<file path="src/rtl/imem_loader_if.sv">
// Byte-stream input and instruction-memory write port of the image loader.
// The master modport is the stream source and memory side; the slave is the loader.
interface imem_loader_if;
    logic [7:0]  in_data;
    logic        in_valid;
    logic        in_ready;
    logic        mem_we;
    logic [31:0] mem_addr;
    logic [31:0] mem_wdata;

    modport master (
        output in_data,
        output in_valid,
        input  in_ready,
        input  mem_we,
        input  mem_addr,
        input  mem_wdata
    );

    modport slave (
        input  in_data,
        input  in_valid,
        output in_ready,
        output mem_we,
        output mem_addr,
        output mem_wdata
    );
endinterface

</file>
<file path="src/rtl/imem_loader.sv">
// Boot loader: parses a framed byte stream into big-endian words, writes them
// to instruction memory and releases the core only after a verified checksum.
module imem_loader #(
    parameter logic [31:0] BASE_ADDR = 32'h0000_0000,
    parameter int          MAX_WORDS = 256
) (
    input  logic          clk,
    input  logic          reset,
    imem_loader_if.slave  bus,
    output logic          cpu_reset_n,
    output logic          done,
    output logic          error,
    output logic [15:0]   words_loaded
);
    typedef enum logic [2:0] {
        IDLE, CNT_HI, CNT_LO, DATA, CSUM, DONE, ERROR
    } state_t;

    localparam logic [16:0] MAXW = 17'(MAX_WORDS);

    state_t      state_q, state_d;
    logic        live;
    logic        we_q;
    logic [31:0] addr_q;
    logic [31:0] wdata_q;
    logic [15:0] cnt_q;
    logic [7:0]  xsum_q;
    logic [23:0] word_q;
    logic [1:0]  bidx_q;
    logic [15:0] wl_q;

    logic        take;
    logic        waiting;
    logic        start;
    logic        word_end;
    logic [15:0] cnt_full;

    assign take     = bus.in_valid & bus.in_ready;
    assign waiting  = (state_q == IDLE) || (state_q == DONE) ||
                      (state_q == ERROR);
    assign start    = waiting && take && (bus.in_data == 8'hA5);
    assign word_end = take && (state_q == DATA) && (bidx_q == 2'd3);
    assign cnt_full = {cnt_q[15:8], bus.in_data};

    always_comb begin
        state_d = state_q;
        unique case (state_q)
            IDLE, DONE, ERROR: begin
                if (start) state_d = CNT_HI;
            end
            CNT_HI: begin
                if (take) state_d = CNT_LO;
            end
            CNT_LO: begin
                if (take) begin
                    if ({1'b0, cnt_full} > MAXW) state_d = ERROR;
                    else if (cnt_full == 16'd0)  state_d = CSUM;
                    else                         state_d = DATA;
                end
            end
            DATA: begin
                if (word_end && (wl_q + 16'd1 == cnt_q)) state_d = CSUM;
            end
            CSUM: begin
                if (take) begin
                    state_d = (bus.in_data == xsum_q) ? DONE : ERROR;
                end
            end
            default: state_d = IDLE;
        endcase
    end

    always_ff @(posedge clk or negedge reset) begin
        if (!reset) begin
            state_q <= IDLE;
            live    <= 1'b0;
            we_q    <= 1'b0;
            addr_q  <= BASE_ADDR;
            wdata_q <= 32'd0;
            cnt_q   <= 16'd0;
            xsum_q  <= 8'd0;
            word_q  <= 24'd0;
            bidx_q  <= 2'd0;
            wl_q    <= 16'd0;
        end else begin
            state_q <= state_d;
            live    <= 1'b1;
            we_q    <= 1'b0;
            if (start) begin
                xsum_q <= 8'd0;
                wl_q   <= 16'd0;
                bidx_q <= 2'd0;
            end else if (take) begin
                unique case (state_q)
                    CNT_HI: begin
                        cnt_q[15:8] <= bus.in_data;
                        xsum_q      <= xsum_q ^ bus.in_data;
                    end
                    CNT_LO: begin
                        cnt_q[7:0] <= bus.in_data;
                        xsum_q     <= xsum_q ^ bus.in_data;
                    end
                    DATA: begin
                        word_q <= {word_q[15:0], bus.in_data};
                        xsum_q <= xsum_q ^ bus.in_data;
                        bidx_q <= bidx_q + 2'd1;
                        if (bidx_q == 2'd3) begin
                            we_q    <= 1'b1;
                            wdata_q <= {word_q, bus.in_data};
                            addr_q  <= BASE_ADDR + {14'd0, wl_q, 2'b00};
                            wl_q    <= wl_q + 16'd1;
                        end
                    end
                    default: ;
                endcase
            end
        end
    end

    // One back-pressure cycle per word: no byte is taken while the write issues.
    assign bus.in_ready  = live & ~we_q;
    assign bus.mem_we    = we_q;
    assign bus.mem_addr  = addr_q;
    assign bus.mem_wdata = wdata_q;
    assign done          = (state_q == DONE);
    assign cpu_reset_n   = (state_q == DONE);
    assign error         = (state_q == ERROR);
    assign words_loaded  = wl_q;
endmodule

</file>
<file path="src/flat_wrapper.sv">
// flat-port wrapper written by rule: the top's interface ports become plain ports
module imem_loader_flat 
#(
    parameter logic [31:0] BASE_ADDR = 32'h0000_0000,
    parameter int          MAX_WORDS = 256
)
  (clk, reset, cpu_reset_n, done, error, words_loaded, bus_in_data, bus_in_valid, bus_in_ready, bus_mem_we, bus_mem_addr, bus_mem_wdata);
  imem_loader_if bus_i ();
  input  logic clk;
  input  logic reset;
  output logic cpu_reset_n;
  output logic done;
  output logic error;
  output logic [15:0] words_loaded;
  input wire logic [$bits(bus_i.in_data)-1:0] bus_in_data;
  input wire logic [$bits(bus_i.in_valid)-1:0] bus_in_valid;
  output wire logic [$bits(bus_i.in_ready)-1:0] bus_in_ready;
  output wire logic [$bits(bus_i.mem_we)-1:0] bus_mem_we;
  output wire logic [$bits(bus_i.mem_addr)-1:0] bus_mem_addr;
  output wire logic [$bits(bus_i.mem_wdata)-1:0] bus_mem_wdata;
  assign bus_i.in_data = bus_in_data;
  assign bus_i.in_valid = bus_in_valid;
  assign bus_in_ready = bus_i.in_ready;
  assign bus_mem_we = bus_i.mem_we;
  assign bus_mem_addr = bus_i.mem_addr;
  assign bus_mem_wdata = bus_i.mem_wdata;
  imem_loader #(.BASE_ADDR(BASE_ADDR), .MAX_WORDS(MAX_WORDS)) u_core (.clk(clk), .reset(reset), .bus(bus_i), .cpu_reset_n(cpu_reset_n), .done(done), .error(error), .words_loaded(words_loaded));
endmodule
</file>
<file path="config.mk">
export PLATFORM = ihp-sg13g2
export DESIGN_NAME = imem_loader_flat
export DESIGN_NICKNAME = d
export VERILOG_FILES = /design/src/rtl/imem_loader_if.sv /design/src/rtl/imem_loader.sv /design/src/flat_wrapper.sv
export SDC_FILE = /design/constraint.sdc
export NUM_CORES = 1
export LEC_CHECK = 0
export BUFFER_PORTS_ARGS = -buffer_cell sg13g2_buf_4
export CAP_MARGIN = 20
export CORE_ASPECT_RATIO = 2
export CORE_MARGIN = 24
export CORE_UTILIZATION = 50
export DETAILED_ROUTE_END_ITERATION = 10
export PLACE_DENSITY = 0.71
export SYNTH_ARGS = -nofsm -noshare
export SYNTH_HDL_FRONTEND = slang
export SYNTH_SLANG_ARGS = --single-unit
</file>
<file path="constraint.sdc">
create_clock -name clk -period 2 [get_ports clk]
set_clock_uncertainty 0.1 [all_clocks]
set_input_delay 0.2 -clock clk [delete_from_list [all_inputs] [get_ports clk]]
set_output_delay 0.2 -clock clk [all_outputs]
set_load 0.01 [all_outputs]
</file>
==> results of run 1 <==
==> per-stage QoR <==
| stage | instances | instance area (um2) | setup slack (ps) | utilization |
|---|---|---|---|---|
| after floorplan | 549 | 10700 | 472 | - |
| after global placement | 621 | 11600 | 314 | 0.566 |
| after detailed placement | 621 | 11600 | 284 | 0.566 |
| after CTS | 687 | 13300 | 252 | 0.648 |
| after global routing | 687 | 13300 | 117 | 0.648 |
| final | 687 | 13300 | 270 | 0.648 |
==> critical path: stages (launching register included) <==
cell and delay [ps]:
dfrbpq_1 250, nand3_1 110, buf_1 200, or4_1 310
xnor2_1 120, a221oi_1 140, nand4_1 170, nor2b_2 100
nand3b_1 90
==> Yosys cell counts, types with 7 or more instances <==
master | instances | share of area
buf_2 | 14 | 0.012
buf_1 | 34 | 0.023
nor2b_1 | 10 | 0.0085
buf_4 | 11 | 0.015
a21o_1 | 7 | 0.0084
xnor2_1 | 18 | 0.025
nand2_1 | 36 | 0.025
nor3_1 | 10 | 0.0085
a21oi_1 | 7 | 0.0060
inv_1 | 10 | 0.0051
nand2b_1 | 15 | 0.013
nor2_1 | 24 | 0.016
nand3_1 | 10 | 0.0085
mux2_1 | 87 | 0.15
nand4_1 | 12 | 0.012
o21ai_1 | 57 | 0.049
dfrbpq_1 | 119 | 0.55
==> final timing paths <==
kind / startpoint / depth (start not counted) / endpoint / slack, ps
max in group asynchronous: reset / 3 / u_core.xsum_q[4] / 1300
setup reg to reg: u_core.words_loaded[2] / 8 / u_core.state_q[2] / 270
min in group clk: bus_in_valid / 5 / u_core.state_q[1] / 160
hold reg to reg: u_core.bus.mem_addr[8] / 2 / u_core.bus.mem_addr[8] / 190
setup / recovery: u_core.words_loaded[2] / 8 / u_core.state_q[2] / 270
hold / removal: reset / 2 / u_core.bus.mem_addr[10] / 120
==> cell type report <==
class,count,area [um2]
fillers,979,7250
multi-input cells,337,4060
repair buffers,145,1700
clock buffers,49,1500
inverters,11,61.7
clock inverters,9,49.0
flip-flops and latches,119,5830
tie cells,17,123
==> cells by family after synthesis <==
group | Yosys count
AO/OA/AOI/OAI | 76
buffers and inverters | 76
AND/OR/NAND/NOR | 151
multiplexers | 87
other | 2
XOR/XNOR | 23
flip-flops | 119
==> flip-flops by register name, summed over array words and instances (netlist names), 2 cells and up <==
name,count
u_core.xsum_q,8
u_core.bus.mem_wdata,32
u_core.words_loaded,16
u_core.bidx_q,2
u_core.bus.mem_addr,16
u_core.word_q,24
u_core.state_q,3
u_core.cnt_q,16
==> per-layer routing <==
metal | share of wire | up-vias | track usage | wire length [um]
Metal5 | 0 | - | 0 | 0
Metal4 | 0.040 | 0 | 0.00151 | 806
Metal3 | 0.41 | 118 | 0.106 | 8400
Metal2 | 0.55 | 1984 | 0.200 | 11100
Metal1 | - | 2207 | - | -
==> layout by cell type, fill, tap and decap left out, types with 3 or more instances in the layout <==
cell type / count
nand3_1: 10
a21oi_1: 7
buf_1: 56
and2_1: 6
mux2_1: 87
nand2b_1: 15
nand2_1: 36
nor3_1: 10
and3_1: 5
xor2_1: 5
buf_8: 33
nand3b_1: 3
a22oi_1: 3
buf_4: 79
xnor2_1: 18
nor3_2: 5
inv_1: 19
a21o_1: 7
nor2_1: 24
dlygate4sd3_1: 8
nor2b_1: 10
nor4_1: 5
o21ai_1: 57
tielo: 16
dfrbpq_1: 119
buf_16: 16
nand4_1: 12
==> power groups by stage <==
stage | clock [mW] | sequential, mW | combinational (mW)
2_1_floorplan | 0 | 4.37 | 0.917
3_5_place_dp | 0 | 4.50 | 1.29
3_3_place_gp | 0 | 4.47 | 1.24
6_report | 3.30 | 4.48 | 1.30
4_1_cts | 3.33 | 4.48 | 1.31
5_1_grt | 3.45 | 4.54 | 1.43
==> impl_metrics.ini, run 1 <==
[floorplanning]
die_w_um = 151
row_count = 53
taps = 0
initial_core_util = 0.517
core_area_um2 = 20600
die-area_um2 = 38400
die_h_um = 254
io_pins = 96

[cells_and_area]
fin_nets = 691
drive_above_1_share = 0.207
num_antenna_cells = 0
synthToLayoutAreaGrowth_pct = 25.3

[grt]
grt_pass1_wl_mm = 31.7
overflow = 0
grt_antenna_before_repair = 0
grt_max_degree = 17
grt_use_total = 0.0746
grt_pass1_vias = 4367

[clock_tree]
cts_root_buffer = buf_8
clkTransAtPathRegs_ps = 20
insertion_delay_ps = 360
cts_tree = built
cts_hold_buf = 8
ctsHtreeMaxLevel = 5
clockBufferDepth = 3
cts_setup_buffers = 0
cts_made_buffers = 49
cts_resized = 0
cts_sinks = 119

[timing]
drv_slew = 0
setup_viol = 0
relSlewSlack = 0.886
period_minus_slack_ps = 1730
worst_pin_slew_ps = 285
max_freq_mhz = 578
report.final.hold_viol_count = 0
holdWs_ps = 121
finalCritPeriodShare = 0.865
finalSetupTns_ps = 0
rsz0062_at_grt = false
drv_fanout = 1

[power_and_ir_drop]
p_per_area_nw_per_um2 = 681
power.leakage_nw = 565
clockPowerShare = 0.363
p_switching_mw = 1.83
total_power_mw = 9.08
power_frac_comb = 0.143
ir_worst_vdd_mv = 6.86
swShare = 0.201
p_int_mw = 7.25
p_seq_frac = 0.493

[setup_path]
cp_max_fo = 8
critical_path_class = reg2reg
cp.arrival_ps = 1870
crit_required_ps = 2140
end_kind = flip-flop
crit_path_start_kind = flip-flop

[yosys]
ys_seq_elements = 119
syn_area_per_cell_um2 = 19.9
synth_ff_type = dfrbpq_1
netlist_instances = 534
ys_seq_area_frac = 0.548
synth_warnings = 1
synth_comb_area_leader = multiplexers
synthDistinctLibCells = 36
synthMuxAreaShare = 0.148
yosys.area_share.simple = 0.133
synth-compound-area-share = 0.0687
netlist_area_um2 = 10600
synthXorXnorAreaFrac = 0.0314

[detailed_routing]
drc = 0
routed-via-count = 4309
drt-total-wl_mm = 20.4
viasPerCell = 6.27
drtIter0Drc = 243
drt-pass1-iter-count = 5
ant_nets = 0
wl_per_cell_um = 29.6

[status]
violations = fanout limit
outcome = finished, violations left

[place]
port-buffer-count = 79
dp_hpwl_mm = 15.2
finalWeightedCongestion = 0.516

[hold_path]
hold_path.class = in2async

[flow_run]
drv_cap = 0
Note: power is estimated with default switching activity, not from simulation.
==> run 2, diff against run 1 <==
--- a/config.mk
+++ b/config.mk
@@ -10,6 +10,7 @@
 export CORE_ASPECT_RATIO = 2
 export CORE_MARGIN = 24
 export CORE_UTILIZATION = 50
+export CTS_BUF_LIST = sg13g2_buf_2 sg13g2_buf_4 sg13g2_buf_8
 export DETAILED_ROUTE_END_ITERATION = 10
 export PLACE_DENSITY = 0.71
 export SYNTH_ARGS = -nofsm -noshare
==> impl_metrics.ini, run 2 (same netlist as run 1, synthesis figures left out) <==
[status]
outcome = finished, violations left
violations = fanout limit

[floorplanning]
core_area_um2 = 20600
row_count = 53
die_w_um = 151
initial_core_util = 0.517
taps = 0
die-area_um2 = 38400
io_pins = 96
die_h_um = 254

[clock_tree]
clkTransAtPathRegs_ps = 20
ctsHtreeMaxLevel = 5
insertion_delay_ps = 300
cts_hold_buf = 0
cts_root_buffer = buf_8
clockBufferDepth = 3
cts_sinks = 119
cts_made_buffers = 49
cts_tree = built
cts_resized = 0
cts_setup_buffers = 0

[setup_path]
slowest_delay_ps = 320
crit_path_start_kind = flip-flop
cp_max_fo = 8
crit_required_ps = 2070
startpoint = u_core.words_loaded[4]
reg2reg_from = u_core.words_loaded[4]
critical_path_class = reg2reg
cp.arrival_ps = 1810
cp_cell_sequence = nand3_1 -> nor4_2 -> nand2_1 -> a221oi_1 -> nand4_1 -> nor2b_2 -> nand3b_1
cpMaxStageDelayCell = nor4_2
end_kind = flip-flop

[cells_and_area]
nFillCells = 1029
drive_above_1_share = 0.209
largest_reg_flops = 32
num_antenna_cells = 0
fin_nets = 683
synthToLayoutAreaGrowth_pct = 20.8
final_cell_mix = 119 x dfrbpq_1, 87 x mux2_1, 79 x buf_4
final_common_cell = dfrbpq_1

[timing]
max_freq_mhz = 575
worst_pin_slew_ps = 283
finalSetupTns_ps = 0
period_minus_slack_ps = 1740
holdWs_ps = 34.4
drv_slew = 0
finalCritPeriodShare = 0.869
relSlewSlack = 0.887
setup_viol = 0
rsz0062_at_grt = false
report.final.hold_viol_count = 0
drv_fanout = 1

[detailed_routing]
drt-total-wl_mm = 20.1
routed-via-count = 4266
drt-pass1-iter-count = 5
viasPerCell = 6.28
drtIter0Drc = 228
drc = 0
ant_nets = 0
wl_per_cell_um = 29.6

[power_and_ir_drop]
p_per_area_nw_per_um2 = 652
ir_worst_vdd_mv = 7.92
power.leakage_nw = 576

[flow_run]
drv_cap = 0

[grt]
grt_busiest_layer = Metal2
grt_antenna_before_repair = 0
grt_pass1_vias = 4309
grt_use_total = 0.0734
grt_pass1_wl_mm = 31.3
overflow = 0
grt_use_metal2 = 0.195
gr-usage-metal3 = 0.105
grt_max_degree = 17
grt.metal4_usage = 0.00233

[hold_path]
min_from = bus_in_data[6]
hold_path.class = in2reg

[place]
dp_hpwl_mm = 15.2
port-buffer-count = 79
finalWeightedCongestion = 0.516
## run 2: cell types whose count changed in the layout (fill, tap and decap cells not counted)
cell,before,now
buf_16,16,0
dlygate4sd3_1,8,0
buf_8,33,49
## run 2: report_power, final
group	internal, mW	switching [mW]
registers	4.11	0.363
logic	0.753	0.535
clock network	1.80	0.818
total	6.66	1.72
## run 2: path summary, 6_finish.rpt
check                      depth (start not counted)                       to  slack, ps
setup / recovery                                   7        u_core.state_q[2]        260
hold / removal                                     3          u_core.cnt_q[6]         30
setup reg to reg                                   7        u_core.state_q[2]        260
hold reg to reg                                    2   u_core.bus.mem_addr[8]        200
max in group asynchronous                          3         u_core.xsum_q[2]       1240
min in group asynchronous                          2  u_core.bus.mem_addr[10]        180
## run 2: final cells by class
type                    count  area, um2  share of cell area
flip-flops and latches    119       5830               0.454
multi-input cells         337       4060               0.316
repair buffers            137       1570               0.122
clock buffers              49       1160              0.0900
tie cells                  17        123             0.00960
inverters                  11       61.7             0.00480
clock inverters             9       49.0             0.00381
## run 2: routing by layer
layer,wire length [um],vias to the layer above,share of wire
Metal5,0,-,0
Metal3,8400,106,0.42
Metal4,728,0,0.036
Metal2,11000,1972,0.55
Metal1,-,2188,-
## run 2: stage by stage
step	utilization	power, mW	cell area [um2]	instances	setup WS (ps)
finish	0.624	8.38	12800	679	261
floorplan	-	5.28	10700	549	472
detailed placement	0.566	5.79	11600	621	284
global route	0.624	8.71	12800	679	127
global placement	0.566	5.72	11600	621	314
CTS	0.624	8.42	12800	679	277
## run 2: worst max-delay path, delay by kind of cell (launching register included)
family | cells | cell delay, ps
AO/OA/AOI/OAI | 1 | 170
flip-flops | 1 | 270
AND/OR/NAND/NOR | 6 | 1070
